## src/rtl/issue_pkg.sv

```systemverilog
// Shared types for the dual-issue scheduler: FSM states, held-slot record, pipe ids.
// Pure declarations and helper functions; no timing and no flow control of its own.
package issue_pkg;

    localparam int REG_W = 5;

    typedef enum logic [1:0] {
        EMPTY  = 2'd0,
        PAIR   = 2'd1,
        SECOND = 2'd2
    } state_t;

    typedef struct packed {
        logic [REG_W-1:0] rs1;
        logic [REG_W-1:0] rs2;
        logic [REG_W-1:0] rd;
        logic             rf_write_en;
        logic             mem_op;
        logic             load;
        logic             branch;
    } slot_info_t;

    localparam logic BR_PIPE  = 1'b0;
    localparam logic MEM_PIPE = 1'b1;

    // A load is always a memory-pipe op, even if decode left mem_op clear.
    function automatic logic is_mem(input slot_info_t s);
        return s.mem_op | s.load;
    endfunction

    function automatic logic solo_pipe(input slot_info_t s);
        return is_mem(s) ? MEM_PIPE : BR_PIPE;
    endfunction

endpackage

```

## src/rtl/issue_hazard_check.sv

```systemverilog
// Combinational hazard evaluation on the held pair: load-use per slot, intra-pair RAW/WAW, dual-issue legality.
// Zero latency; no flow control.
module issue_hazard_check
    import issue_pkg::*;
(
    input  slot_info_t       i_slot0,
    input  slot_info_t       i_slot1,
    input  logic             i_v1,
    input  logic             i_ex_load_vld,
    input  logic [REG_W-1:0] i_ex_load_rd,
    output logic [1:0]       o_lu,
    output logic             o_dep,
    output logic             o_dual_ok
);

    logic w_ex_live;
    logic w_rd0_live;
    logic w_struct_ok;

    // x0 never carries a value, so it can never create a load-use or pair dependency.
    assign w_ex_live = i_ex_load_vld && (i_ex_load_rd != '0);

    assign o_lu[0] = w_ex_live &&
                     ((i_slot0.rs1 == i_ex_load_rd) || (i_slot0.rs2 == i_ex_load_rd));
    assign o_lu[1] = w_ex_live &&
                     ((i_slot1.rs1 == i_ex_load_rd) || (i_slot1.rs2 == i_ex_load_rd));

    assign w_rd0_live = i_slot0.rf_write_en && (i_slot0.rd != '0);

    assign o_dep = w_rd0_live &&
                   ((i_slot1.rs1 == i_slot0.rd) ||
                    (i_slot1.rs2 == i_slot0.rd) ||
                    (i_slot1.rf_write_en && (i_slot1.rd == i_slot0.rd)));

    assign w_struct_ok = !(is_mem(i_slot0) && is_mem(i_slot1)) &&
                         !(i_slot0.branch && i_slot1.branch);

    assign o_dual_ok = i_v1 && w_struct_ok && !o_dep && !o_lu[1];

endmodule

```

## src/rtl/dual_issue_scheduler.sv

```systemverilog
// Holds one decoded pair and steers its slots onto the branch and memory pipes, splitting or stalling on hazards.
// Issue decision is combinational on the held pair; decode is back-pressured until the last pending slot issues.
module dual_issue_scheduler
    import issue_pkg::*;
#(
    parameter int REG_ADDR_W = REG_W,
    parameter int CNT_W      = 16
) (
    input  logic                       clk,
    input  logic                       rst_n,
    input  logic                       pair_valid_i,
    output logic                       pair_ready_o,
    input  logic [1:0]                 slot_valid_i,
    input  logic [1:0][REG_ADDR_W-1:0] rs1_i,
    input  logic [1:0][REG_ADDR_W-1:0] rs2_i,
    input  logic [1:0][REG_ADDR_W-1:0] rd_i,
    input  logic [1:0]                 rf_write_en_i,
    input  logic [1:0]                 mem_op_i,
    input  logic [1:0]                 load_i,
    input  logic [1:0]                 branch_i,
    input  logic                       ex_load_valid_i,
    input  logic [REG_ADDR_W-1:0]      ex_load_rd_i,
    input  logic                       flush_i,
    output logic                       br_issue_o,
    output logic                       br_sel_o,
    output logic                       mem_issue_o,
    output logic                       mem_sel_o,
    output logic                       older_in_branch_o,
    output logic [CNT_W-1:0]           split_cnt_o,
    output logic [CNT_W-1:0]           stall_cnt_o
);

    state_t           r_state;
    slot_info_t       r_slot0;
    slot_info_t       r_slot1;
    logic             r_v1;
    logic [CNT_W-1:0] r_split_cnt;
    logic [CNT_W-1:0] r_stall_cnt;

    slot_info_t w_in0;
    slot_info_t w_in1;
    logic [1:0] w_lu;
    logic       w_dep;
    logic       w_dual_ok;

    logic   w_br_issue;
    logic   w_br_sel;
    logic   w_mem_issue;
    logic   w_mem_sel;
    logic   w_older_br;
    logic   w_last;
    logic   w_stall;
    logic   w_split;
    state_t w_nxt;
    state_t w_state_d;
    logic   w_pair_ready;
    logic   w_accept;

    always_comb begin
        w_in0 = '{rs1: rs1_i[0], rs2: rs2_i[0], rd: rd_i[0],
                  rf_write_en: rf_write_en_i[0], mem_op: mem_op_i[0],
                  load: load_i[0], branch: branch_i[0]};
        w_in1 = '{rs1: rs1_i[1], rs2: rs2_i[1], rd: rd_i[1],
                  rf_write_en: rf_write_en_i[1], mem_op: mem_op_i[1],
                  load: load_i[1], branch: branch_i[1]};
    end

    issue_hazard_check u_hazard (
        .i_slot0       (r_slot0),
        .i_slot1       (r_slot1),
        .i_v1          (r_v1),
        .i_ex_load_vld (ex_load_valid_i),
        .i_ex_load_rd  (ex_load_rd_i),
        .o_lu          (w_lu),
        .o_dep         (w_dep),
        .o_dual_ok     (w_dual_ok)
    );

    always_comb begin
        w_br_issue  = 1'b0;
        w_br_sel    = 1'b0;
        w_mem_issue = 1'b0;
        w_mem_sel   = 1'b0;
        w_older_br  = 1'b0;
        w_last      = 1'b0;
        w_stall     = 1'b0;
        w_split     = 1'b0;
        w_nxt       = r_state;
        case (r_state)
            PAIR: begin
                if (w_lu[0]) begin
                    w_stall = 1'b1;
                end else if (w_dual_ok) begin
                    w_br_issue  = 1'b1;
                    w_mem_issue = 1'b1;
                    // Slot 0 takes the memory pipe when it must, or when slot 1 needs the branch pipe.
                    if (is_mem(r_slot0) || r_slot1.branch) begin
                        w_mem_sel  = 1'b0;
                        w_br_sel   = 1'b1;
                        w_older_br = 1'b0;
                    end else begin
                        w_br_sel   = 1'b0;
                        w_mem_sel  = 1'b1;
                        w_older_br = 1'b1;
                    end
                    w_last = 1'b1;
                    w_nxt  = EMPTY;
                end else begin
                    if (solo_pipe(r_slot0) == MEM_PIPE) w_mem_issue = 1'b1;
                    else                                w_br_issue  = 1'b1;
                    if (r_v1) begin
                        w_split = 1'b1;
                        w_nxt   = SECOND;
                    end else begin
                        w_last = 1'b1;
                        w_nxt  = EMPTY;
                    end
                end
            end
            SECOND: begin
                if (w_lu[1]) begin
                    w_stall = 1'b1;
                end else begin
                    if (solo_pipe(r_slot1) == MEM_PIPE) begin
                        w_mem_issue = 1'b1;
                        w_mem_sel   = 1'b1;
                    end else begin
                        w_br_issue = 1'b1;
                        w_br_sel   = 1'b1;
                    end
                    w_last = 1'b1;
                    w_nxt  = EMPTY;
                end
            end
            default: ;
        endcase
        if (flush_i) begin
            w_br_issue  = 1'b0;
            w_br_sel    = 1'b0;
            w_mem_issue = 1'b0;
            w_mem_sel   = 1'b0;
            w_older_br  = 1'b0;
            w_last      = 1'b0;
            w_stall     = 1'b0;
            w_split     = 1'b0;
            w_nxt       = EMPTY;
        end
    end

    assign w_pair_ready = !flush_i && ((r_state == EMPTY) || w_last);
    assign w_accept     = pair_valid_i && w_pair_ready;

    // A pair with only slot 1 valid behaves exactly like the SECOND state, so enter it directly.
    always_comb begin
        w_state_d = w_nxt;
        if (w_accept) begin
            case (slot_valid_i)
                2'b00:   w_state_d = EMPTY;
                2'b10:   w_state_d = SECOND;
                default: w_state_d = PAIR;
            endcase
        end
    end

    always_ff @(posedge clk or negedge rst_n) begin
        if (!rst_n) begin
            r_state     <= EMPTY;
            r_slot0     <= '0;
            r_slot1     <= '0;
            r_v1        <= 1'b0;
            r_split_cnt <= '0;
            r_stall_cnt <= '0;
        end else begin
            r_state <= w_state_d;
            if (w_accept) begin
                r_slot0 <= w_in0;
                r_slot1 <= w_in1;
                r_v1    <= slot_valid_i[1];
            end else if (flush_i) begin
                r_slot0 <= '0;
                r_slot1 <= '0;
                r_v1    <= 1'b0;
            end
            if (w_split && (r_split_cnt != '1)) r_split_cnt <= r_split_cnt + 1'b1;
            if (w_stall && (r_stall_cnt != '1)) r_stall_cnt <= r_stall_cnt + 1'b1;
        end
    end

    assign pair_ready_o      = w_pair_ready;
    assign br_issue_o        = w_br_issue;
    assign br_sel_o          = w_br_sel;
    assign mem_issue_o       = w_mem_issue;
    assign mem_sel_o         = w_mem_sel;
    assign older_in_branch_o = w_older_br;
    assign split_cnt_o       = r_split_cnt;
    assign stall_cnt_o       = r_stall_cnt;

endmodule

```

## config.mk

```make
export PLATFORM = asap7
export DESIGN_NAME = dual_issue_scheduler
export DESIGN_NICKNAME = d
export VERILOG_FILES = /design/src/rtl/issue_pkg.sv /design/src/rtl/issue_hazard_check.sv /design/src/rtl/dual_issue_scheduler.sv
export SDC_FILE = /design/constraint.sdc
export NUM_CORES = 1
export LEC_CHECK = 0
export ABC_AREA = 0
export BUFFER_PORTS_ARGS = -buffer_cell BUFx2_ASAP7_75t_R
export CAP_MARGIN = 20
export CORE_MARGIN = 1.2
export CORE_UTILIZATION = 34
export CORNER = TC
export DETAILED_ROUTE_END_ITERATION = 8
export GPL_ROUTABILITY_DRIVEN = 0
export GPL_TIMING_DRIVEN = 1
export HOLD_SLACK_MARGIN = 10.0
export PLACE_DENSITY_LB_ADDON = 0.1
export RECOVER_POWER = 25
export REMOVE_ABC_BUFFERS = 1
export SLEW_MARGIN = 10
export SYNTH_ARGS = -nofsm -noshare
export SYNTH_HDL_FRONTEND = slang
export SYNTH_SLANG_ARGS = --single-unit
```

## constraint.sdc

```tcl
# times in ps, capacitances in fF
create_clock -name clk -period 455 [get_ports clk]
set_input_delay 22.75 -clock clk [delete_from_list [all_inputs] [get_ports clk]]
set_output_delay 22.75 -clock clk [all_outputs]
set_load 1 [all_outputs]
```

Word-level counts from Yosys, hierarchy flattened
Index checks and enable logic that the tools add are counted.
Storage, ports and cells
  flip-flop bits (word level): 73
  input port bits: 50
  output and inout port bits: 38
  word-level logic and storage cells: 126
Operators by class
  add/subtract/negate cells: 2
  equal/unequal tests: 14
  mux-type cells: 56
  bitwise operators: 2
  reduce and logical (&&, ||, !) cells: 34
Operators with widths (count)
  19-bit two-way mux: 3
  1-bit two-way mux: 39
  5-bit equality test: 7
  16-bit by 1-bit adder with 16-bit output (second input constant): 2
  16-bit inequality test (second input constant): 2
  1-bit logical AND: 16
  2-bit two-way mux: 6
  1-bit case mux with 2 select lines: 6
  5-bit nonzero test: 2
  4-bit inequality test (second input constant): 2
  2-bit case mux with 2 select lines: 2
  1-bit logical OR: 6
  1-bit zero test: 5
  2-bit equality test (second input constant): 2
  2-bit zero test: 2
  4-bit nonzero test: 1
  3-bit AND reduction: 1
  2-bit by 1-bit equality test with 1-bit output (second input constant): 1
  1-bit bitwise OR: 2
  2-bit nonzero test: 1

Longest topological paths before layout
Gate-level depths: netlist of run 1.
  word-level depth: 16
  depth in mapped cells: 11
  gate-level depth less buffers: 8

By module
A second synthesis of run 1 with hierarchy kept.
Second synthesis, totals
  cells, all modules: 421
  area total of the unflattened synthesis: 60.872 µm²
Modules (own cells, without submodules)
  dual_issue_scheduler: instances 1, cells an instance 365, area each 53.027 µm², seq. area each 27.673 µm²
  issue_hazard_check: instances 1, cells an instance 56, area each 7.844 µm², seq. area each 0.000 µm²

Least setup slack after synthesis of run 1
Ideal clock, no wire load.
  kind: reg2reg
  start: reg r_split_cnt[1] (netlist: split_cnt_o[1])
  end: reg r_split_cnt[2] (netlist: split_cnt_o[2])
  setup time: 25.5 ps
  arrival time: 375.6 ps
  setup slack: 53.9 ps
  cell stages (with the launch flop): 10
  buffers on the path: 1
  period minus slack after synthesis: 401.1 ps
  cell sequence: DFFASRHQNx1 > OR5x2 > OR5x1 > OR2x2 > OR4x1 > NOR2x1 > AO21x2 > BUFx12f > OR3x2 > XNOR2x1
On the way
  word-level cells in the longest chain between the ends: 2
  elaborated cells on any way between the ends: 3
  classes of those cells: add/sub (1); eq/ne (1); reduce/logical (1)
Ends and longest elaborated chain
  from (decl): line dual_issue_scheduler.sv:37  | logic [CNT_W-1:0] r_split_cnt;
  from (signal assigned): line dual_issue_scheduler.sv:184  | if (w_split && (r_split_cnt != '1)) r_split_cnt <= r_split_cnt + 1'b1;
  branches (longest 2 deep; another with 16-bit by 1-bit adder with 16-bit output)
Parallel ways; which one is timed is not known.
A chain may end at the register's enable or synchronous reset.

Worst setup path in the final report of run 1
  start: reg r_slot0[5] (netlist bit)
  end: reg r_slot0[12] (netlist bit)
On the way
  word-level cells in the longest chain between the ends: 15
  elaborated cells on any way between the ends: 21
  classes of those cells: eq/ne (3); mux (5); reduce/logical (13)
Ends and longest elaborated chain
  from (decl): line dual_issue_scheduler.sv:34  | slot_info_t r_slot0;
  from (signal assigned): line dual_issue_scheduler.sv:176  | r_slot0 <= w_in0;
  5-bit equality test, on equally long branches: line issue_hazard_check.sv:31, issue_hazard_check.sv:32, issue_hazard_check.sv:33
  1-bit logical OR or 1-bit logical AND (tied branches): line issue_hazard_check.sv:31, issue_hazard_check.sv:33
  1-bit logical OR: line issue_hazard_check.sv:32  | (i_slot1.rs2 == i_slot0.rd) ||
  1-bit logical AND *: line issue_hazard_check.sv:30  | assign o_dep = w_rd0_live &&
  1-bit zero test *: line issue_hazard_check.sv:38  | assign o_dual_ok = i_v1 && w_struct_ok && !o_dep && !o_lu[1];
  1-bit logical AND * (2 in a row): line issue_hazard_check.sv:38
  1-bit two-way mux *: line dual_issue_scheduler.sv:93  | end else if (w_dual_ok) begin
  1-bit two-way mux *: line dual_issue_scheduler.sv:91  | if (w_lu[0]) begin
  1-bit case mux with 2 select lines *: line dual_issue_scheduler.sv:89  | case (r_state)
  1-bit two-way mux *: line dual_issue_scheduler.sv:137  | if (flush_i) begin
  1-bit logical OR *: line dual_issue_scheduler.sv:150  | assign w_pair_ready = !flush_i && ((r_state == EMPTY) || w_last);
  1-bit logical AND *: line dual_issue_scheduler.sv:150
  1-bit logical AND *: line dual_issue_scheduler.sv:151  | assign w_accept = pair_valid_i && w_pair_ready;
  19-bit two-way mux or 2-bit nonzero test (tied branches)
Every way passes the cells marked *; elsewhere a longest branch is shown, timed or not.

==> results of run 1 <==
==> through the flow <==
step	power (W)	util [%]	cells	setup TNS, ps	area, um2
after global placement	0.0002671	41.19	629	0	73.28
after floorplan	0.0002340	-	437	-1487	63.23
after global routing	0.0004360	47.35	770	0	84.23
final	0.0004189	47.35	770	-40.45	84.23
after detailed placement	0.0002678	41.19	629	0	73.28
after CTS	0.0004223	47.27	769	0	84.08
==> cells in the mapped netlist, types with 3 or more instances <==
master	number
NOR2x1	9
OR4x1	4
OR2x2	6
AO21x1	43
BUFx3	5
NOR3x1	39
NAND2x1	9
OA21x2	4
BUFx2	5
XNOR2x2	23
OAI21x1	8
AO32x1	5
XNOR2x1	6
XOR2x2	25
OR3x1	14
OR5x1	9
AND3x1	8
AND2x2	13
INVx1	41
DFFASRHQNx1	73
OA211x2	5
OR4x2	3
==> kinds of logic after synthesis <==
| logic type | synth area share [%] |
|---|---|
| flops | 44.71 |
| xor+xnor | 14.13 |
| buf+inv | 5.819 |
| simple gates | 23.32 |
| compound gates | 11.94 |
| other cells | 0.07067 |
==> path summary, 6_finish.rpt <==
check	from	endpoint	slack, ps
max	r_slot0[5]	r_slot0[12]	-6
min	slot_valid_i[1]	r_v1	16
max reg2reg	r_slot0[5]	r_slot0[12]	-6
min reg2reg	split_cnt_o[15]	split_cnt_o[15]	59
max in group asynchronous	rst_n	r_slot0[4]	359
min in group asynchronous	rst_n	stall_cnt_o[7]	53
==> power by group through the flow <==
stage               Clock, W  Combinational, W  Sequential [W]
CTS                 0.000137          0.000120        0.000165
global route        0.000143          0.000127        0.000166
finish              0.000134          0.000120        0.000164
floorplan                  0         0.0000656        0.000168
global placement           0         0.0000985        0.000169
detailed placement         0         0.0000989        0.000169
==> layout make-up <==
class                   instances  area, um2
repair buffers                219      16.24
fillers                       995      93.66
multi-input cells             250      30.71
tie cells                      73      3.193
inverters                      41      1.793
well taps                      98      2.858
clock inverters                 5     0.4374
flip-flops and latches         73      27.67
clock buffers                  11      1.327
==> layer usage <==
layer | vias up | track usage [%] | wire, um
M7 | - | 0 | 0
M5 | 0 | 2.202 | 43
M3 | 171 | 12.48 | 608
M2 | 2545 | 14.76 | 537
M1 | 1785 | - | -
M6 | 0 | 0 | 0
M4 | 50 | 2.209 | 102
==> worst reg2reg max path, stage delays in order, from the launching register on <==
cell	delay, ps
DFFASRHQNx1	85
XOR2x2	46
OR5x1	20
AND2x2	19
AO221x2	38
AND3x2	39
OA31x2	34
BUFx10	32
NOR3x1	97
AO21x1	29
BUFx2	20
==> state kept, by name (all words and copies together), names as in the netlist <==
| register | flops |
|---|---|
| stall_cnt_o | 16 |
| r_slot1 | 19 |
| r_state | 2 |
| r_slot0 | 19 |
| r_v1 | 1 |
| split_cnt_o | 16 |
==> what timing repair did <==
item                       in CTS  in global routing
setup buffers                   0                  1
hold buffers                  124                  0
setup endpoints to repair       0                  9
resized for setup               0                  1
hold endpoints to repair       77                  0
==> impl_metrics.toml, run 1 <==
[sta]
fin_crit_ps = 461.1
slew_headroom_pct = 46.15
skew_ps = 5.052
holdWs_ps = 15.87
hold_viol_final = 0
setup_viol = 11
worst_slack_ps = -6.080
tightest_slew_ps = 172.3
slew_violations = 0
rsz0062_at_grt = "false"
min_period_over_period_pct = 101.3
maxClockFrequency_ghz = 2.169

[place]
io_buffers = 87
pre_cts_ws_ps = 46.08
dp_hpwl_um = 926

[outcome]
outcome = "finished with violations"
violations = "negative setup slack"

[synthesis]
ys.flop_type = "DFFASRHQNx1"
yosys_warnings = 1
yosysTopAreaCellShare_pct = 44.71
async_reset_ff_share_pct = 100.0
synth_top_cell_by_area = "DFFASRHQNx1"
ys_ff_latch = 73
netlist_area_um2 = 61.89
synth_area_leaders = "DFFASRHQNx1, NOR3x1, XOR2x2"
ys_seq_area_share_pct = 44.71
avgSynthCellArea_um2 = 0.1624
syn_inst = 381
yosysUniqueCellTypes = 40

[grt]
grt_pass1_vias = 4611
grt_use_total_pct = 6.463
grt_overflow = 0
grt_pass1_wl_um = 2101
grt_max_degree = 69

[routing]
first_pass_iters = 2
wirelength_um = 1291
drt_iter0_markers = 92
viasPerCell = 5.910
routedWlPerCell_um = 1.677
routed-via-count = 4551
antenna_left = 0
drc = 0

[clock_network]
cts_tree = "built"
cts-root-buf = "BUFx4"
htree_num_levels = 3
clockBufferDepth = 2
cts_buffers = 9
worstSkewPairLatency_ps = 65
clkTransAtPathRegs_ps = 24
clock-sinks = 73

[floorplan]
die-area_um2 = 252.6
fp.coreArea_um2 = 177.9
start_util_pct = 34.79
placementRows = 49
ios = 88
fp.dieH_um = 15.89
die_x_um = 15.89

[power]
p_seq_share_pct = 39.3
power.switching_w = 0.0001421
switching_share_pct = 33.93
ir_drop_mv = 1.385
leakage_nw = 62.94
p_comb_share_pct = 28.7
p_clk_share_pct = 32.0
intPower_w = 0.0002767
power.density_nw_per_um2 = 4973

[min_path]
min_path_cells = 4
min_path_type = "in -> reg"

[setup_path]
cpPeakStageDelay_ps = 85
cp_cell_sequence = "XOR2x2 > OR5x1 > AND2x2 > AO221x2 > AND3x2 > OA31x2 > BUFx10 > NOR3x1 > AO21x1 > BUFx2"
crit_cells = 10
critPathCaptureType = "register"
cp_slowest_cell = "DFFASRHQNx1"
critPathMaxFanout = 68
path_buf_inv = 2
critPathKind = "reg -> reg"
crit_path_start_kind = "register"
worstPathArrival_ps = 522
crit_required_ps = 516
cp_top_family = "simple AND/OR/NAND/NOR gates"
rr_worst_depth = 10

[cells_and_area]
layout-drive-gt1-share_pct = 48.51
final_nets = 717
antennaDiodeCount = 0
final_common_cell = "BUFx2"
final_cell_mix = "BUFx2, DFFASRHQNx1, TIEHIx1"
area_growth_syn_to_layout_pct = 36.09

[run]
maxCapViolCount = 0
(Power assumes the default switching activity.)
==> run 2: changes to the inputs <==
Settings changed: SYNTH_HIERARCHICAL from default to 1, SYNTH_MINIMUM_KEEP_SIZE from default to 0.
==> impl_metrics.toml, run 2 <==
[routing]
routedWlPerCell_um = 1.639
routed-via-count = 4783
drc = 0
drt_iter0_markers = 79
viasPerCell = 5.890
antenna_left = 0
wirelength_um = 1331
first_pass_iters = 3

[synthesis]
yosys_warnings = 33
netlist_area_um2 = 60.78
syn_inst = 420
avgSynthCellArea_um2 = 0.1447

[outcome]
outcome = "finished clean"

[setup_path]
critPathKind = "reg -> reg"
r2r-end = "split_cnt_o[13]"
rr_worst_depth = 11
critPathMaxFanout = 5
rr_startpoint = "r_slot0[7]"
cp-startpoint = "r_slot0[7]"
crit_path_start_kind = "register"
critPathCaptureType = "register"
worstPathArrival_ps = 502
crit_required_ps = 502
r2r_setup_slack_ps = 0.8

[sta]
fin_crit_ps = 454.2
min_period_over_period_pct = 99.81
rsz0062_at_grt = "true"
setup_tns_ps = 0
hold_viol_final = 0
holdWs_ps = 10.75
tightest_slew_ps = 214.3
skew_ps = 4.821
slew_violations = 0
slew_headroom_pct = 33.03
maxClockFrequency_ghz = 2.202
setup_viol = 0

[clock_network]
cts_tree = "built"
clkTransAtPathRegs_ps = 25
clock-sinks = 73
htree_num_levels = 3
cts_buffers = 9
cts-root-buf = "BUFx4"
worstSkewPairLatency_ps = 65
clockBufferDepth = 2

[cells_and_area]
layout-drive-gt1-share_pct = 50.42
final_nets = 761
area_growth_syn_to_layout_pct = 38.67
final_cell_mix = "BUFx2, INVx1, DFFASRHQNx1, TIEHIx1, AO21x1"
final_common_cell = "BUFx2"
antennaDiodeCount = 0
top_regs = "r_slot0 x19, r_slot1 x19"

[floorplan]
placementRows = 48
die-area_um2 = 248.7
fp.dieH_um = 15.77
fp.coreArea_um2 = 172.2
die_x_um = 15.77
ios = 88
start_util_pct = 35.31

[grt]
grt_use_total_pct = 6.714
grt_max_degree = 46
grt_pass1_wl_um = 2152
grt_overflow = 0
grt_pass1_vias = 4732

[place]
dp_hpwl_um = 950.8
io_buffers = 87

[power]
ir_drop_mv = 1.638
leakage_nw = 60.26
power.density_nw_per_um2 = 5948

[run]
maxCapViolCount = 0

[min_path]
min_path_type = "in -> async"
run 2: layout make-up:
type | count | area (um2)
timing repair buffer | 223 | 16.69
multi-input combinational | 250 | 28.42
inverter | 81 | 3.601
clock inverter | 3 | 0.2333
sequential | 73 | 27.67
fill | 954 | 87.87
clock buffer | 13 | 1.677
tap | 96 | 2.799
tie | 73 | 3.193
run 2: timing repair:
item | 4_1_cts | 5_1_grt
hold endpoints to repair | 85 | 12
setup buffers | 0 | 1
hold buffers | 104 | 12
pin swaps | 1 | 6
resized for setup | 4 | 1
setup endpoints to repair | 3 | 15
run 2: worst max path at each step:
stage,endpoint,slack (ps),cells after the start
final,split_cnt_o[13],0.8,11
after detailed placement,split_cnt_o[13],-2,11
after global placement,split_cnt_o[13],2,11
after global routing,split_cnt_o[13],-11,11
after floorplan,r_state[1],-34,10
after CTS,split_cnt_o[13],0.01,11
run 2: critical path, stage by stage (launching register included):
cell	delay [ps]
DFFASRHQNx1	64
INVx2	20
XOR2x2	29
OR5x1	43
OA211x2	38
OA211x2	33
OR2x2	26
OR5x1	55
BUFx3	24
OR5x1	50
OR2x2	27
XNOR2x2	28
run 2: routing by layer:
metal	routed length, um	vias to the layer above	track usage [%]
M1	-	1901	-
M2	521	2650	14.32
M3	659	176	13.72
M4	88	56	2.091
M5	61	0	2.638
M6	0	0	0
M7	0	-	0
run 2: through the flow:
step / cells / setup WS, ps / utilization (%) / cell area [um2] / total power [W]
4_1_cts: 799 / 0.009603 / 48.38 / 83.30 / 0.0005037
3_5_place_dp: 679 / -2.268 / 42.84 / 73.75 / 0.0003441
3_3_place_gp: 679 / 2.427 / 42.84 / 73.75 / 0.0003431
5_1_grt: 812 / -10.64 / 48.96 / 84.29 / 0.0005233
2_1_floorplan: 477 / -33.92 / - / 62.83 / 0.0003022
6_report: 812 / 0.8424 / 48.96 / 84.29 / 0.0005014
run 2: power breakdown:
group          switching (W)  leakage, nW  total (W)  internal [W]
combinational      0.0000717         45.6   0.000172      0.000101
sequential         0.0000169         12.2   0.000188      0.000171
clock              0.0000697         2.42   0.000141     0.0000712
==> run 3: changes to the inputs <==
Settings changed: BUFFER_PORTS_ARGS -buffer_cell BUFx2_ASAP7_75t_R to -buffer_cell BUFx4_ASAP7_75t_R, MAX_ROUTING_LAYER from default to M5.
==> impl_metrics.toml, run 3 (same netlist as run 2, synthesis figures left out) <==
[floorplan]
start_util_pct = 35.31
fp.dieH_um = 15.77
fp.coreArea_um2 = 172.2
die_x_um = 15.77
ios = 88
placementRows = 48
die-area_um2 = 248.7

[routing]
first_pass_iters = 2
viasPerCell = 6.034
drt_iter0_markers = 132
antenna_left = 0
routed-via-count = 4682
routedWlPerCell_um = 1.687
drc = 0
wirelength_um = 1309

[cells_and_area]
antennaDiodeCount = 0
final_cell_mix = "BUFx4, BUFx2, INVx1"
layout-drive-gt1-share_pct = 48.09
area_growth_syn_to_layout_pct = 38.79
final_nets = 725
top_regs = "r_slot0 x19, r_slot1 x19"
final_common_cell = "BUFx4"

[power]
p_seq_share_pct = 36.9
ir_drop_mv = 1.694
p_clk_share_pct = 29.0
switching_share_pct = 30.01
finalPower_w = 0.0005102
p_comb_share_pct = 34.1
power.density_nw_per_um2 = 6048
leakage_nw = 63.21
power.switching_w = 0.0001531
intPower_w = 0.0003570

[setup_path]
critPathKind = "reg -> reg"
critPathCaptureType = "register"
rr_startpoint = "r_slot0[5]"
crit_path_start_kind = "register"
crit_required_ps = 500
worstPathArrival_ps = 491
rr_worst_depth = 11
r2r-end = "split_cnt_o[2]"
critPathMaxFanout = 8
r2r_setup_slack_ps = 10

[min_path]
min_path_cells = 4
min_to = "r_state[0]"
min_path_type = "in -> reg"
min_from = "flush_i"

[grt]
grt_pass1_wl_um = 2171
grt_max_degree = 73
grt_overflow = 0
grt_use_total_pct = 8.759
grt_pass1_vias = 4601

[sta]
slew_headroom_pct = -1.303
hold_viol_final = 0
setup_tns_ps = 0
rsz0062_at_grt = "false"
fin_crit_ps = 445.4
slew_violations = 70
tightest_slew_ps = 324.2
maxClockFrequency_ghz = 2.245
skew_ps = 4.998
min_period_over_period_pct = 97.88
setup_viol = 0

[outcome]
violations = "max-slew violations"
outcome = "finished with violations"

[clock_network]
worstSkewPairLatency_ps = 64
cts_tree = "built"
clkTransAtPathRegs_ps = 23
clockBufferDepth = 2
htree_num_levels = 3
cts-root-buf = "BUFx4"
cts_buffers = 9
clock-sinks = 73

[place]
dp_hpwl_um = 927.2
io_buffers = 87

[run]
maxCapViolCount = 0
==> run 3: cell count changes in the layout (fill, tap and decap cells not counted), moves of 2 or more <==
cell    before  now
BUFx3       17   13
INVx3        2    0
BUFx6f       2    4
BUFx4        9   95
BUFx2      203   86
==> run 3: critical path, stage by stage, from the launching register on <==
cell and delay [ps]:
DFFASRHQNx1 62, INVx2 20, XOR2x2 29, OR5x1 46, OA211x2 38, OA211x2 34
OR2x2 26, OR5x1 55, AO21x2 43, BUFx6f 24, NOR3x1 19, XNOR2x2 29
==> run 3: area by class of cell <==
cell class              count  area [um2]
fillers                   929       87.80
multi-input cells         250       28.43
flip-flops and latches     73       27.67
repair buffers            187       16.62
inverters                  81       3.616
tie cells                  73       3.193
well taps                  96       2.799
clock buffers              16       2.027
==> run 3: routing by layer <==
metal	global-route usage, %	vias up	routed length, um
M5	2.671	0	61
M1	-	1828	-
M2	15.27	2600	548
M3	13.30	199	624
M7	-	-	0
M6	-	0	0
M4	1.695	55	74
==> run 3: repair_timing <==
item / 4_1_cts / 5_1_grt
endpoints found under the hold margin: 113 / 0
hold buffers: 83 / 0
pin swaps: 0 / 1
gates cloned: 0 / 0
setup endpoints to repair: 3 / 14
gates resized for setup: 2 / 5
setup buffers: 0 / 1
==> run 3: worst max path at each step <==
stage,from,endpoint,slack [ps]
floorplan,r_slot0[6],r_state[1],-34
global route,r_slot0[7],split_cnt_o[2],0.3
global placement,r_slot0[5],split_cnt_o[2],0.6
CTS,r_slot0[7],split_cnt_o[2],0.6
finish,r_slot0[5],split_cnt_o[2],10
detailed placement,r_slot0[5],split_cnt_o[2],-4
==> run 3: metrics by stage <==
step / instance area [um2] / worst slack (ps) / util, % / hold slack (ps) / cells
6_report: 84.36 / 9.642 / 49.00 / 14.32 / 776
5_1_grt: 84.36 / 0.3433 / 49.00 / 10.71 / 776
4_1_cts: 84.18 / 0.6196 / 48.90 / 10.58 / 775
3_5_place_dp: 76.08 / -4.488 / 44.19 / 55.99 / 676
3_3_place_gp: 76.08 / 0.6033 / 44.19 / 56.11 / 676
2_1_floorplan: 62.83 / -33.92 / - / 1.587 / 477
==> run 3: power by group through the flow <==
stage	clock network (W)	registers, W	logic (W)
after floorplan	0	0.000190	0.000112
after global placement	0	0.000192	0.000162
after detailed placement	0	0.000192	0.000162
after CTS	0.000151	0.000188	0.000175
after global routing	0.000157	0.000190	0.000183
final	0.000148	0.000188	0.000174
